**src/rtl/scope_capture_reader.sv**
```systemverilog
// Oscilloscope capture engine: drains ADC samples from the sample FIFO, runs a
// level/slope trigger with auto-timeout, and writes one frame to the frame buffer.
module scope_capture_reader #(
    parameter int unsigned SAMPLE_W     = 12,
    parameter int unsigned FRAME_LEN    = 256,
    parameter int unsigned ADDR_W       = 8,
    parameter int unsigned AUTO_TIMEOUT = 1000000,
    parameter int unsigned TMR_W        = 20
) (
    input  logic                clk,
    input  logic                rst,
    input  logic                arm,
    input  logic                frame_ack,
    input  logic [SAMPLE_W-1:0] trig_level,
    input  logic                trig_falling,
    input  logic                auto_en,
    input  logic                fifo_empty,
    input  logic [SAMPLE_W-1:0] fifo_data,
    output logic                fifo_rd,
    output logic                fb_we,
    output logic [ADDR_W-1:0]   fb_addr,
    output logic [SAMPLE_W-1:0] fb_data,
    output logic                busy,
    output logic                frame_done,
    output logic                auto_trig
);

    typedef enum logic [1:0] {
        S_IDLE,
        S_WAIT_TRIG,
        S_CAPTURE,
        S_DONE
    } state_t;

    localparam logic [ADDR_W-1:0] LAST_ADDR = ADDR_W'(FRAME_LEN - 1);
    localparam logic [ADDR_W:0]   ISSUE_MAX = (ADDR_W + 1)'(FRAME_LEN);
    localparam logic [TMR_W-1:0]  TIMEOUT   = TMR_W'(AUTO_TIMEOUT);

    state_t                state_q, state_d;
    logic                  rd_q;
    logic [SAMPLE_W-1:0]   prev_q, prev_d;
    logic                  prev_vld_q, prev_vld_d;
    logic [TMR_W-1:0]      timer_q, timer_d;
    logic [ADDR_W:0]       issued_q, issued_d;
    logic [ADDR_W-1:0]     wr_cnt_q, wr_cnt_d;
    logic                  auto_q, auto_d;
    logic [ADDR_W-1:0]     fb_addr_q, fb_addr_d;
    logic [SAMPLE_W-1:0]   fb_data_q, fb_data_d;

    logic                  want_rd;
    logic                  rd_en;
    logic                  level_hit;
    logic                  force_hit;
    logic                  trig;
    logic                  wr_en;
    logic [ADDR_W-1:0]     wr_addr;
    logic                  last_wr;

    always_ff @(posedge clk) begin
        if (rst) begin
            state_q    <= S_IDLE;
            rd_q       <= 1'b0;
            prev_q     <= '0;
            prev_vld_q <= 1'b0;
            timer_q    <= '0;
            issued_q   <= '0;
            wr_cnt_q   <= '0;
            auto_q     <= 1'b0;
            fb_addr_q  <= '0;
            fb_data_q  <= '0;
        end else begin
            state_q    <= state_d;
            rd_q       <= rd_en;
            prev_q     <= prev_d;
            prev_vld_q <= prev_vld_d;
            timer_q    <= timer_d;
            issued_q   <= issued_d;
            wr_cnt_q   <= wr_cnt_d;
            auto_q     <= auto_d;
            fb_addr_q  <= fb_addr_d;
            fb_data_q  <= fb_data_d;
        end
    end

    // rd_q marks the cycle in which fifo_data carries a freshly read sample.
    always_comb begin
        level_hit = 1'b0;
        if (prev_vld_q) begin
            if (trig_falling) begin
                level_hit = (prev_q > trig_level) && (fifo_data <= trig_level);
            end else begin
                level_hit = (prev_q < trig_level) && (fifo_data >= trig_level);
            end
        end
        force_hit = auto_en && (timer_q >= TIMEOUT);
        trig      = (state_q == S_WAIT_TRIG) && rd_q && (level_hit || force_hit);
        wr_en     = trig || ((state_q == S_CAPTURE) && rd_q);
        wr_addr   = trig ? '0 : wr_cnt_q;
        last_wr   = wr_en && (wr_addr == LAST_ADDR);
    end

    always_comb begin
        state_d = state_q;
        case (state_q)
            S_IDLE:      if (arm) state_d = S_WAIT_TRIG;
            S_WAIT_TRIG: if (trig) state_d = last_wr ? S_DONE : S_CAPTURE;
            S_CAPTURE:   if (last_wr) state_d = S_DONE;
            S_DONE:      if (frame_ack) state_d = S_IDLE;
            default:     state_d = S_IDLE;
        endcase
    end

    always_comb begin
        prev_d     = prev_q;
        prev_vld_d = prev_vld_q;
        timer_d    = timer_q;
        issued_d   = issued_q;
        wr_cnt_d   = wr_cnt_q;
        auto_d     = auto_q;
        fb_addr_d  = fb_addr_q;
        fb_data_d  = fb_data_q;
        case (state_q)
            S_IDLE: begin
                if (arm) begin
                    timer_d    = '0;
                    prev_vld_d = 1'b0;
                    auto_d     = 1'b0;
                end
            end
            S_WAIT_TRIG: begin
                if (timer_q != '1) timer_d = timer_q + TMR_W'(1);
                if (rd_q) begin
                    prev_d     = fifo_data;
                    prev_vld_d = 1'b1;
                end
                // The trigger sample plus any read issued this same cycle count as issued.
                if (trig) begin
                    auto_d   = !level_hit;
                    issued_d = rd_en ? (ADDR_W + 1)'(2) : (ADDR_W + 1)'(1);
                    wr_cnt_d = ADDR_W'(1);
                end
            end
            S_CAPTURE: begin
                if (rd_en) issued_d = issued_q + (ADDR_W + 1)'(1);
                if (rd_q)  wr_cnt_d = wr_cnt_q + ADDR_W'(1);
            end
            default: ;
        endcase
        if (wr_en) begin
            fb_addr_d = wr_addr;
            fb_data_d = fifo_data;
        end
    end

    always_comb begin
        want_rd = 1'b0;
        case (state_q)
            S_WAIT_TRIG: want_rd = 1'b1;
            S_CAPTURE:   want_rd = (issued_q < ISSUE_MAX);
            default:     want_rd = 1'b0;
        endcase
        rd_en      = want_rd && !fifo_empty && !rst;
        fifo_rd    = rd_en;
        fb_we      = wr_en && !rst;
        fb_addr    = rst ? '0 : (wr_en ? wr_addr : fb_addr_q);
        fb_data    = rst ? '0 : (wr_en ? fifo_data : fb_data_q);
        busy       = !rst && ((state_q == S_WAIT_TRIG) || (state_q == S_CAPTURE));
        frame_done = !rst && (state_q == S_DONE);
        auto_trig  = !rst && auto_q;
    end

endmodule

```
**config.mk**
```make
export PLATFORM = ihp-sg13g2
export DESIGN_NAME = scope_capture_reader
export DESIGN_NICKNAME = d
export VERILOG_FILES = /design/src/rtl/scope_capture_reader.sv
export SDC_FILE = /design/constraint.sdc
export NUM_CORES = 1
export LEC_CHECK = 0
export BUFFER_PORTS_ARGS = -buffer_cell sg13g2_buf_4
export CORE_ASPECT_RATIO = 0.8
export CORE_MARGIN = 20
export CORE_UTILIZATION = 36
export CTS_CLUSTER_SIZE = 4
export DETAILED_ROUTE_END_ITERATION = 12
export HOLD_SLACK_MARGIN = 0.15
export PLACE_DENSITY_LB_ADDON = 0.1
export SYNTH_ARGS = -nofsm -noshare
export SYNTH_HDL_FRONTEND = slang
export SYNTH_SLANG_ARGS = --single-unit
export TNS_END_PERCENT = 1
```
**constraint.sdc**
```tcl
create_clock -name clk -period 1.6 [get_ports clk]
set_input_delay 0 -clock clk [delete_from_list [all_inputs] [get_ports clk]]
set_output_delay 0 -clock clk [all_outputs]
set_load 0.01 [all_outputs]
```
==> results of run 1 <==
[per-layer routing]
metal | vias to the layer above | part of all wire (%)
Metal1 | 2320 | -
Metal2 | 1839 | 53
Metal3 | 79 | 45
Metal4 | 0 | 2.4
Metal5 | - | 0
[power by group]
group	internal, uW	total (uW)	switching (uW)
sequential	2520	2520	4.22
clock	1510	2150	641
combinational	151	317	166
[final cells by class]
type / instances / area share (%)
clock buffer: 17 / 6.61
clock inverter: 6 / 0.288
sequential: 74 / 32.0
inverter: 25 / 1.20
tie: 74 / 4.74
timing repair buffer: 182 / 19.0
multi-input combinational: 406 / 36.1
[worst reg2reg max path, delay by kind of cell (launching register included)]
family	cells	stage delay (ns)
flops	1	0.18
buf+inv	6	0.51
xor+xnor	1	0.13
compound gates	3	0.39
simple gates	5	0.60
[how the worst min path moves through the flow]
| stage | from | endpoint | slack [ns] | depth (start not counted) |
|---|---|---|---|---|
| after floorplan | fifo_data[0] | prev_q[0]$_SDFFE_PP0P_ | 0.11 | 2 |
| after global placement | fifo_data[4] | prev_q[4]$_SDFFE_PP0P_ | 0.20 | 3 |
| after detailed placement | fifo_data[5] | prev_q[5]$_SDFFE_PP0P_ | 0.20 | 3 |
| after CTS | fifo_data[9] | fb_data_q[9]$_DFF_P_ | 0.17 | 7 |
| after global routing | trig_falling | auto_q$_SDFFE_PP0P_ | 0.20 | 6 |
| final | trig_falling | auto_q$_SDFFE_PP0P_ | 0.19 | 6 |
[per-stage QoR]
stage | utilization [%] | hold WS (ns) | total power [uW]
after floorplan | - | 0.106 | 2700
after global placement | 46.0 | 0.199 | 2820
after detailed placement | 46.0 | 0.205 | 2830
after CTS | 52.2 | 0.170 | 5030
after global routing | 52.5 | 0.204 | 5130
final | 52.5 | 0.185 | 4980
[timing repair]
item | CTS | global route
endpoints found under the hold margin | 38 | 0
gates resized for setup | 28 | 8
setup buffers | 9 | 2
hold buffers | 18 | 0
pin swaps | 22 | 18
setup endpoints to repair | 57 | 79
[flip-flops by register name (all words and copies together), names as in the netlist]
| name | flops |
|---|---|
| wr_cnt_q | 8 |
| auto_q | 1 |
| prev_q | 12 |
| prev_vld_q | 1 |
| timer_q | 20 |
| state_q | 2 |
| issued_q | 9 |
| rd_q | 1 |
| fb_data_q | 12 |
| fb_addr_q | 8 |
[layout by cell type, fill, tap and decap left out, drive strengths merged, types with 15 or more instances in the layout]
cell         instances
and2                15
nor2                37
tiehi               74
nor3                16
o21ai               44
nand2               69
nand2b              28
a21oi               75
inv                 31
xor2                16
nor2b               16
dfrbpq              74
dlygate4sd3         18
buf                181
[cell families after synthesis]
kind of cell	Yosys count	synth area share [%]
AOI/OAI and AO/OA	140	16.9
xor gates and xnor gates	21	3.73
buffers and inverters	59	6.98
DFF	74	44.3
muxes	3	0.665
other	1	0.0887
and+or+nand+nor	242	27.3
==> key figures, run 1 <==
Status
  • Outcome: finished, violations left
  • Failing checks: max-fanout violations, negative setup slack

Worst setup path
  • Worst Setup EP: fb_data[3]
  • Cell chain of the critical path: xor2_1 -> nor4_1 -> nor3_1 -> o21ai_1 -> a21o_1 -> and4_2 -> nor4_2 -> buf_8 -> buf_16 -> nand2b_1 -> a21oi_2 -> buf_8
  • Worst Path Max Fanout: 8
  • Slowest CP cell: and4_2
  • CP max stage delay: 0.20 ns
  • CP Depth: 12
  • Critical Path RT: 1.60 ns
  • Reg2reg end: fb_data_q[9]$_DFF_P_
  • Crit. End Element: output port
  • Reg2reg setup slack: -0.33 ns
  • CP most frequent cell: buf_8
  • Worst setup path startpoint: prev_q[5]$_SDFFE_PP0P_
  • Crit path DAT: 1.94 ns
  • Delay-heaviest family, CP: simple AND/OR/NAND/NOR gates
  • Worst path bufs/invs: 3
  • CP Launch Type: flop
  • Critical path class: reg2out
  • R2R depth: 15
  • Reg-to-Reg Start: prev_q[5]$_SDFFE_PP0P_

Floorplan
  • Starting density of the core: 37.9%
  • DIE AREA: 0.0365 mm2
  • I/O pins: 56
  • # rows: 34
  • Die Ht: 175 um
  • Horiz. Die Dim: 209 um
  • CORE AREA: 0.0216 mm2
  • TAP cells: 0

Timing
  • Final WS setup: -0.336 ns
  • # setup viols final: 45
  • Max-fanout violation count: 1
  • Final Slew Violations: 0
  • Fmax: 517 MHz
  • Relative slew slack: 88.1%
  • Clock skew: 0.00368 ns
  • Slew @ Worst Pin: 0.299 ns
  • RSZ-0062 raised after global routing: true
  • Final setup TNS: -7.68 ns
  • Final Hold Vio Count: 0
  • Final period util: 121%
  • Fin crit period: 1.94 ns

Synthesis
  • Synth area leader: dfrbpq_1
  • Synthesis warning total: 1
  • Synth cell count leaders: dfrbpq_1 (74), a21oi_1 (69), nand2_1 (68), o21ai_1 (44), nor2_1 (31)
  • Synth top area share: 44.3%
  • Mapped Cells: 540
  • Number of distinct library cells after synthesis: 37
  • Largest cells by area after synthesis: dfrbpq_1 (44%), a21oi_1 (7.6%), nand2_1 (6.0%), o21ai_1 (4.9%), nand2b_1 (3.1%)
  • Post-synthesis register bit count: 74
  • Most used DFF post-synth: dfrbpq_1
  • Netlist Area Pre-Place: 0.00818 mm2
  • Top-count cell post-synth: dfrbpq_1
  • Syn Area/Cell: 15.2 um2
  • Register area share after synthesis: 44.3%

Route
  • Via-to-Cell Ratio: 5.41
  • 1st-iter DRT viols: 172
  • Routed wl Metal3: 7720 um
  • Drt pass-1 iters: 4
  • DRT Metal2 WL: 9010 um
  • DRC errors left: 0
  • Number of routed nets with antenna violations: 0
  • Drt total wl: 17100 um
  • Wire length on Metal4: 415 um
  • Wire length per cell: 21.9 um
  • Vias post-DR: 4238

Pwr
  • Power Dens Cells: 440 mW/mm2
  • Leakage: 0.712 uW
  • Peak supply drop: 4.89 mV

Run
  • Max cap viols: 0

GRT
  • Vias in the first global route: 4360
  • Largest net degree at the start of global routing: 17
  • Most Used Layer, Global Route: Metal2
  • First-pass GRT wire length: 27400 um
  • Total gr overflow: 0
  • GR Util Metal2: 15.3%
  • Metal4 Use GR: 0.132%
  • Total Routing Usage GR: 6.52%
  • Metal3 usage: 11.1%
  • Initial antenna violation count: 0

Finish
  • Nets: 811
  • Syn-to-layout area delta: 38.5%
  • Fraction of layout cells with a size suffix above 1: 17.2%
  • Fillers: 1243
  • Final Instance Area: 0.0113 mm2
  • Storage cell area: 0.00363 mm2
  • Multi-input gate area: 0.00410 mm2
  • ANT cells: 0
  • Fin cells: 784

Clock network
  • Clk buf depth: 2
  • CTS H-tree lvls: 4
  • Clock slew at reported path FFs: 0.03 ns
  • Worst skew pair latency: 0.29 ns
  • CTS Buf Count: 17
  • CTS tree: built
  • CTS sink cnt: 74
  • Root buf cell: buf_8

Place
  • Pre-CTS WS: -0.188 ns
  • Post-DP Area: 0.00993 mm2
  • Placer Congestion: 0.472
  • PortBufs: 55
  • Dpl cells: 732
  • Hpwl dp: 13500 um

Min path
  • Hold/Removal Path Class: in2reg
(Power assumes the default switching activity.)
==> inputs of run 2 (changes only) <==
--- a/config.mk
+++ b/config.mk
@@ -8,7 +8,7 @@
 export BUFFER_PORTS_ARGS = -buffer_cell sg13g2_buf_4
 export CORE_ASPECT_RATIO = 0.8
 export CORE_MARGIN = 20
-export CORE_UTILIZATION = 36
+export CORE_UTILIZATION = 50
 export CTS_CLUSTER_SIZE = 4
 export DETAILED_ROUTE_END_ITERATION = 12
 export HOLD_SLACK_MARGIN = 0.15
==> run 2 against run 1 <==
Net effect: the run still ends with max-fanout violations, negative setup slack unresolved; largest cell class unchanged; combinational power is essentially flat; critical path depth grew 3; critical endpoint is now fb_data[1]; highest routed layer unchanged; cell count decreased by 2.3%; power shrank 0.30%; critical path type unchanged; core utilization is 19 points higher; die area down 22%; via count up 2.4%.
==> key figures, run 2 (synthesis results as in run 1) <==
Status
  • Outcome: finished, violations left (unchanged)
  • Failing checks: max-fanout violations, negative setup slack (unchanged)

Worst setup path
  • Crit path DAT: 1.99 ns (was 1.94 ns)
  • Critical Path RT: 1.60 ns (about the same)
  • Slowest CP cell: dfrbpq_1 (was and4_2)
  • Worst path bufs/invs: 6 (was 3)
  • R2R depth: 12 (was 15)
  • Worst setup path startpoint: prev_q[5]$_SDFFE_PP0P_ (unchanged)
  • Cell chain of the critical path: xor2_1 -> buf_1 -> buf_1 -> nor3_2 -> nand2_1 -> o21ai_1 -> nor3_1 -> and4_2 -> nor4_2 -> buf_8 -> buf_16 -> buf_1 -> nand2_1 -> a21oi_2 -> buf_8 (was xor2_1 -> nor4_1 -> nor3_1 -> o21ai_1 -> a21o_1 -> and4_2 -> nor4_2 -> buf_8 -> buf_16 -> nand2b_1 -> a21oi_2 -> buf_8)
  • CP Launch Type: flop (unchanged)
  • Reg2reg end: wr_cnt_q[3]$_SDFFE_PP0P_ (was fb_data_q[9]$_DFF_P_)
  • CP max stage delay: 0.18 ns (was 0.20 ns)
  • Reg2reg setup slack: -0.15 ns (was -0.33 ns)
  • Reg-to-Reg Start: prev_q[5]$_SDFFE_PP0P_ (unchanged)
  • Worst Path Max Fanout: 6 (was 8)
  • Delay-heaviest family, CP: simple AND/OR/NAND/NOR gates (unchanged)
  • Critical path class: reg2out (unchanged)
  • Crit. End Element: output port (unchanged)
  • CP most frequent cell: buf_1 (was buf_8)

Floorplan
  • Die Ht: 154 um (was 175 um)
  • CORE AREA: 0.0156 mm2 (was 0.0216 mm2)
  • Horiz. Die Dim: 183 um (was 209 um)
  • Starting density of the core: 52.4% (was 37.9%)
  • TAP cells: 0 (unchanged)
  • I/O pins: 56 (unchanged)
  • DIE AREA: 0.0283 mm2 (was 0.0365 mm2)
  • # rows: 29 (was 34)

GRT
  • Initial antenna violation count: 0 (unchanged)
  • Largest net degree at the start of global routing: 17 (unchanged)
  • Vias in the first global route: 4421 (was 4360)
  • Total Routing Usage GR: 8.55% (was 6.52%)
  • First-pass GRT wire length: 28100 um (was 27400 um)
  • Total gr overflow: 0 (unchanged)

Pwr
  • Peak supply drop: 7.06 mV (was 4.89 mV)
  • Leakage: 0.365 uW (was 0.712 uW)
  • Power Dens Cells: 444 mW/mm2 (was 440 mW/mm2)

Place
  • Placer Congestion: 0.487 (was 0.472)
  • Pre-CTS WS: -0.133 ns (was -0.188 ns)
  • PortBufs: 55 (unchanged)
  • Dpl cells: 721 (was 732)
  • Hpwl dp: 13000 um (was 13500 um)

Finish
  • Largest Register: timer_q (unchanged)
  • Fin cells: 766 (was 784)
  • Fraction of layout cells with a size suffix above 1: 18.4% (was 17.2%)
  • Nets: 793 (was 811)
  • Most common cell after layout, fill and taps aside: tiehi (was buf_1)
  • Most frequent cells in the layout: tiehi (74), dfrbpq_1 (71), nand2_1 (68), buf_1 (68), buf_4 (59) (was buf_1 (89), tiehi (74), dfrbpq_1 (73), nand2_1 (68), a21oi_1 (55))
  • Top flop regs: timer_q x20, fb_data_q x12, prev_q x12 (unchanged)
  • Syn-to-layout area delta: 36.9% (was 38.5%)
  • ANT cells: 0 (unchanged)
  • Max reg flops: 20 (unchanged)

Min path
  • Hold/Removal Path Class: in2reg (unchanged)
  • Hold Path Cell Cnt: 6 (unchanged)
  • Hold Crit Start: trig_falling (unchanged)
  • Hold Path Sink: auto_q$_SDFFE_PP0P_ (unchanged)

Clock network
  • CTS H-tree lvls: 4 (unchanged)
  • Worst skew pair latency: 0.29 ns (about the same)
  • CTS Buf Count: 17 (unchanged)
  • CTS tree: built (unchanged)
  • Clk buf depth: 2 (unchanged)
  • Clock slew at reported path FFs: 0.03 ns (about the same)
  • CTS sink cnt: 74 (unchanged)
  • Root buf cell: buf_8 (unchanged)

Timing
  • Clock skew: 0.00775 ns (was 0.00368 ns)
  • RSZ-0062 raised after global routing: true (unchanged)
  • Final period util: 124% (was 121%)
  • # setup viols final: 50 (was 45)
  • Final Hold Vio Count: 0 (unchanged)
  • Final Slew Violations: 0 (unchanged)
  • Relative slew slack: 89.7% (was 88.1%)
  • Fmax: 502 MHz (was 517 MHz)
  • Fin crit period: 1.99 ns (was 1.94 ns)
  • Final WS setup: -0.392 ns (was -0.336 ns)
  • Slew @ Worst Pin: 0.259 ns (was 0.299 ns)
  • Max-fanout violation count: 1 (unchanged)

Run
  • Max cap viols: 0 (unchanged)

Route
  • 1st-iter DRT viols: 221 (was 172)
  • Wire length per cell: 22.5 um (was 21.9 um)
  • Vias post-DR: 4341 (was 4238)
  • Drt pass-1 iters: 4 (unchanged)
  • DRC errors left: 0 (unchanged)
  • Number of routed nets with antenna violations: 0 (unchanged)
  • Via-to-Cell Ratio: 5.67 (was 5.41)
  • Drt total wl: 17200 um (was 17100 um)
==> run 2: changes by cell type in the layout (fill, tap and decap cells not counted), moves of 2 or more <==
cell and delta:
buf_8 -7, buf_1 -21, dfrbpq_1 -2, dfrbpq_2 +2, buf_4 +7
==> run 2: worst max path at each step <==
| stage | depth (start not counted) | endpoint | slack [ns] |
|---|---|---|---|
| floorplan | 10 | timer_q[17]$_SDFFE_PP0P_ | 0.04 |
| global placement | 11 | fb_data_q[5]$_DFF_P_ | -0.1 |
| detailed placement | 11 | fb_data_q[8]$_DFF_P_ | -0.13 |
| CTS | 13 | fb_data[1] | -0.36 |
| global route | 13 | fb_data[4] | -0.55 |
| finish | 15 | fb_data[1] | -0.39 |
==> run 2: per-stage QoR <==
step | utilization [%] | power (uW) | instance area, um2 | hold WS (ns) | setup TNS [ns]
floorplan | - | 2700 | 8710 | 0.106 | 0
global placement | 63.0 | 2810 | 9840 | 0.184 | -2.19
detailed placement | 63.0 | 2810 | 9840 | 0.185 | -3.45
CTS | 71.3 | 4990 | 11100 | 0.196 | -7.30
global route | 71.7 | 5100 | 11200 | 0.251 | -17.53
finish | 71.7 | 4970 | 11200 | 0.211 | -8.62
==> run 2: power by group <==
group	switching [uW]	internal, uW
clock	629	1500
combinational	168	146
sequential	5.01	2520
==> run 2: cell type report <==
type | count | area [um2]
Clock buffer | 17 | 749
Clock inverter | 6 | 32.7
Fill cell | 695 | 4430
Inverter | 25 | 138
Multi-Input combinational cell | 406 | 4100
Sequential cell | 74 | 3630
Tie cell | 74 | 537
Timing Repair Buffer | 164 | 2010
==> run 2: worst reg2reg max path, stage by stage (launching register included) <==
cell and delay, ns:
dfrbpq_1 0.18, xor2_1 0.14, nor4_2 0.17, nor3_1 0.07
o21ai_1 0.20, a21o_1 0.16, and4_2 0.18, nor4_2 0.06
buf_8 0.10, buf_8 0.08, buf_8 0.08, or3_1 0.14
a21oi_1 0.07
==> run 2: routing by layer <==
metal | wire [um] | GRT usage [%] | part of all wire (%) | vias to the layer above
Metal5 | 0 | 0 | 0 | -
Metal4 | 572 | 0.304 | 3.3 | 0
Metal3 | 7300 | 12.8 | 42 | 107
Metal2 | 9340 | 22.3 | 54 | 1948
Metal1 | - | - | - | 2286
==> run 2: what timing repair did <==
action / in CTS / in global routing
endpoints found under the hold margin: 47 / 0
resized for setup: 27 / 11
hold buffers: 19 / 0
gates cloned: 0 / 0
pin swaps: 24 / 11
setup buffers: 2 / 1
setup endpoints to repair: 57 / 81
==> inputs of run 3 (changes only) <==
--- a/config.mk
+++ b/config.mk
@@ -8,7 +8,7 @@
 export BUFFER_PORTS_ARGS = -buffer_cell sg13g2_buf_4
 export CORE_ASPECT_RATIO = 0.8
 export CORE_MARGIN = 20
-export CORE_UTILIZATION = 50
+export CORE_UTILIZATION = 53
 export CTS_CLUSTER_SIZE = 4
 export DETAILED_ROUTE_END_ITERATION = 12
 export HOLD_SLACK_MARGIN = 0.15
==> run 3 against run 2 <==
Net effect: the flow still finishes with violations (max-fanout violations, negative setup slack); clock-buffer cell count stayed put; hold slack worse by 0.044 ns; global-route usage is 1.1 points higher; non-clock buffer count up 10; fmax decreased by 1.6%; first-iteration DRC count up 42%; cell area increased by 2.5%; wire length up 13%; power rose by 0.92%; via count grew 4.7%; critical path type unchanged; largest cell class unchanged.
==> key figures, run 3 (synthesis results as in run 1) <==
Timing
  • Final Slew Violations: 0 (unchanged)
  • RSZ-0062 raised after global routing: true (unchanged)
  • Max-fanout violation count: 1 (unchanged)
  • Final period util: 127% (was 124%)
  • Clock skew: 0.00655 ns (was 0.00775 ns)
  • Final Hold Vio Count: 0 (unchanged)
  • Relative slew slack: 87.4% (was 89.7%)
  • Minimum hold slack: 0.167 ns (was 0.211 ns)
  • # setup viols final: 59 (was 50)
  • Fmax: 494 MHz (was 502 MHz)
  • Fin crit period: 2.02 ns (was 1.99 ns)
  • Final WS setup: -0.425 ns (was -0.392 ns)
  • Slew @ Worst Pin: 0.316 ns (was 0.259 ns)

Floorplan
  • DIE AREA: 0.0270 mm2 (was 0.0283 mm2)
  • CORE AREA: 0.0147 mm2 (was 0.0156 mm2)
  • # rows: 28 (was 29)
  • Horiz. Die Dim: 179 um (was 183 um)
  • Starting density of the core: 55.7% (was 52.4%)
  • TAP cells: 0 (unchanged)
  • Die Ht: 151 um (was 154 um)
  • I/O pins: 56 (unchanged)

Pwr
  • Combinational share of power: 6.7% (was 6.3%)
  • Int Pwr: 4180 uW (was 4170 uW)
  • Leakage: 0.295 uW (was 0.365 uW)
  • Clock network fraction of design power: 43.1% (was 42.9%)
  • Power Dens Cells: 437 mW/mm2 (was 444 mW/mm2)
  • Flop pwr share: 50.3% (was 50.7%)
  • Switching Fraction: 16.8% (was 16.1%)
  • Switch Pwr: 840 uW (was 803 uW)
  • Peak supply drop: 4.74 mV (was 7.06 mV)

Clock network
  • CTS tree: built (unchanged)
  • Root buf cell: buf_8 (unchanged)
  • Clk buf depth: 2 (unchanged)
  • Clock slew at reported path FFs: 0.03 ns (about the same)
  • Worst skew pair latency: 0.29 ns (about the same)
  • CTS H-tree lvls: 4 (unchanged)
  • CTS Buf Count: 17 (unchanged)
  • CTS sink cnt: 74 (unchanged)

Worst setup path
  • Worst path bufs/invs: 4 (was 6)
  • Cell chain of the critical path: xor2_1 -> nor4_2 -> nor3_2 -> o21ai_1 -> buf_2 -> a21o_1 -> and4_2 -> nor4_2 -> buf_8 -> buf_8 -> nand2b_1 -> a21oi_2 -> buf_8 (was xor2_1 -> buf_1 -> buf_1 -> nor3_2 -> nand2_1 -> o21ai_1 -> nor3_1 -> and4_2 -> nor4_2 -> buf_8 -> buf_16 -> buf_1 -> nand2_1 -> a21oi_2 -> buf_8)
  • Crit. End Element: output port (unchanged)
  • Slowest CP cell: and4_2 (was dfrbpq_1)
  • Critical path class: reg2out (unchanged)
  • Worst Path Max Fanout: 6 (unchanged)
  • CP most frequent cell: buf_8 (was buf_1)
  • CP Launch Type: flop (unchanged)
  • Delay-heaviest family, CP: simple AND/OR/NAND/NOR gates (unchanged)
  • Crit path DAT: 2.02 ns (was 1.99 ns)
  • Critical Path RT: 1.60 ns (about the same)
  • CP max stage delay: 0.21 ns (was 0.18 ns)

Status
  • Failing checks: max-fanout violations, negative setup slack (unchanged)
  • Outcome: finished, violations left (unchanged)

Route
  • Number of routed nets with antenna violations: 0 (unchanged)
  • Drt total wl: 19400 um (was 17200 um)
  • Drt pass-1 iters: 4 (unchanged)
  • 1st-iter DRT viols: 314 (was 221)
  • DRC errors left: 0 (unchanged)
  • Via-to-Cell Ratio: 5.85 (was 5.67)
  • Wire length per cell: 25.0 um (was 22.5 um)
  • Vias post-DR: 4543 (was 4341)

Finish
  • Largest Register: timer_q (unchanged)
  • Max reg flops: 20 (unchanged)
  • Fin cells: 776 (was 766)
  • ANT cells: 0 (unchanged)
  • Fraction of layout cells with a size suffix above 1: 21.3% (was 18.4%)
  • Top flop regs: timer_q x20, fb_data_q x12, prev_q x12 (unchanged)
  • Nets: 803 (was 793)
  • Most common cell after layout, fill and taps aside: tiehi (unchanged)
  • Syn-to-layout area delta: 40.2% (was 36.9%)
  • Most frequent cells in the layout: tiehi (74), dfrbpq_1 (71), buf_1 (71), nand2_1 (58), a21oi_1 (52) (was tiehi (74), dfrbpq_1 (71), nand2_1 (68), buf_1 (68), buf_4 (59))

Run
  • Max cap viols: 0 (unchanged)

GRT
  • Total gr overflow: 0 (unchanged)
  • Largest net degree at the start of global routing: 17 (unchanged)
  • Vias in the first global route: 4490 (was 4421)
  • Initial antenna violation count: 0 (unchanged)
  • First-pass GRT wire length: 29200 um (was 28100 um)
  • Total Routing Usage GR: 9.63% (was 8.55%)

Place
  • Dpl cells: 725 (was 721)
  • Pre-CTS WS: -0.175 ns (was -0.133 ns)
  • Placer Congestion: 0.483 (was 0.487)
  • Hpwl dp: 13100 um (was 13000 um)
  • PortBufs: 55 (unchanged)

Min path
  • Hold/Removal Path Class: in2reg (unchanged)
-- run 3: cell count changes in the layout (fill, tap and decap cells not counted), moves of 2 or more --
cell,change
buf_1,+3
nand2_1,-10
a21oi_2,+2
dlygate4sd3_1,-2
nand2_2,+10
nor4_1,-2
buf_8,+12
buf_4,-10
a21oi_1,-2
nor4_2,+2
buf_2,+6
-- run 3: layout make-up --
class	count	area (um2)
multi-input cells	406	4180
flip-flops and latches	74	3630
fillers	607	3210
repair buffers	174	2210
clock buffers	17	749
tie cells	74	537
inverters	25	136
clock inverters	6	32.7
-- run 3: worst register-to-register path: stages, from the launching register on --
cell	delay, ns
dfrbpq_2	0.19
xor2_1	0.14
nor4_2	0.19
nor3_2	0.07
o21ai_1	0.10
buf_2	0.13
a21o_1	0.11
and4_2	0.21
nor4_2	0.07
buf_8	0.12
buf_8	0.08
nand2b_1	0.13
a21oi_2	0.11
buf_1	0.09
-- run 3: metal layers --
| layer | wire (um) | GRT usage (%) | part of all wire, % |
|---|---|---|---|
| Metal4 | 820 | 0.206 | 4.2 |
| Metal5 | 2 | 0 | 0.010 |
| Metal3 | 7970 | 14.3 | 41 |
| Metal2 | 10600 | 25.4 | 55 |
-- run 3: timing repair --
| item | CTS | global route |
|---|---|---|
| gates cloned | 0 | 0 |
| setup buffers | 5 | 5 |
| setup endpoints to repair | 68 | 80 |
| hold buffers | 17 | 1 |
| endpoints found under the hold margin | 43 | 1 |
| pin swaps | 25 | 28 |
| resized for setup | 44 | 31 |
-- run 3: final timing paths --
check,from,slack (ns),cells after the start,endpoint
worst min register to register,fb_addr_q[2]$_DFF_P_,0.30,2,fb_addr_q[2]$_DFF_P_
worst min-delay path,trig_falling,0.17,6,auto_q$_SDFFE_PP0P_
worst max register to register,prev_q[5]$_SDFFE_PP0P_,-0.24,13,fb_data_q[3]$_DFF_P_
worst max-delay path,prev_q[5]$_SDFFE_PP0P_,-0.42,13,fb_data[3]
-- run 3: power groups by stage --
| stage | Clock (uW) | Sequential, uW | Combinational (uW) |
|---|---|---|---|
| finish | 2160 | 2520 | 334 |
| global route | 2260 | 2520 | 363 |
| CTS | 2180 | 2520 | 315 |
| detailed placement | 0 | 2540 | 282 |
| global placement | 0 | 2540 | 276 |
| floorplan | 0 | 2540 | 160 |
-- run 3: per-stage QoR --
step                      TNS, ns  instance area (um2)  util [%]  total power [uW]
final                      -12.15                11500      78.2              5020
after global routing       -18.54                11500      78.2              5140
after CTS                   -7.90                11200      76.5              5020
after detailed placement    -5.18                 9850      67.1              2830
after global placement      -1.52                 9850      67.1              2820
after floorplan                 0                 8710         -              2700
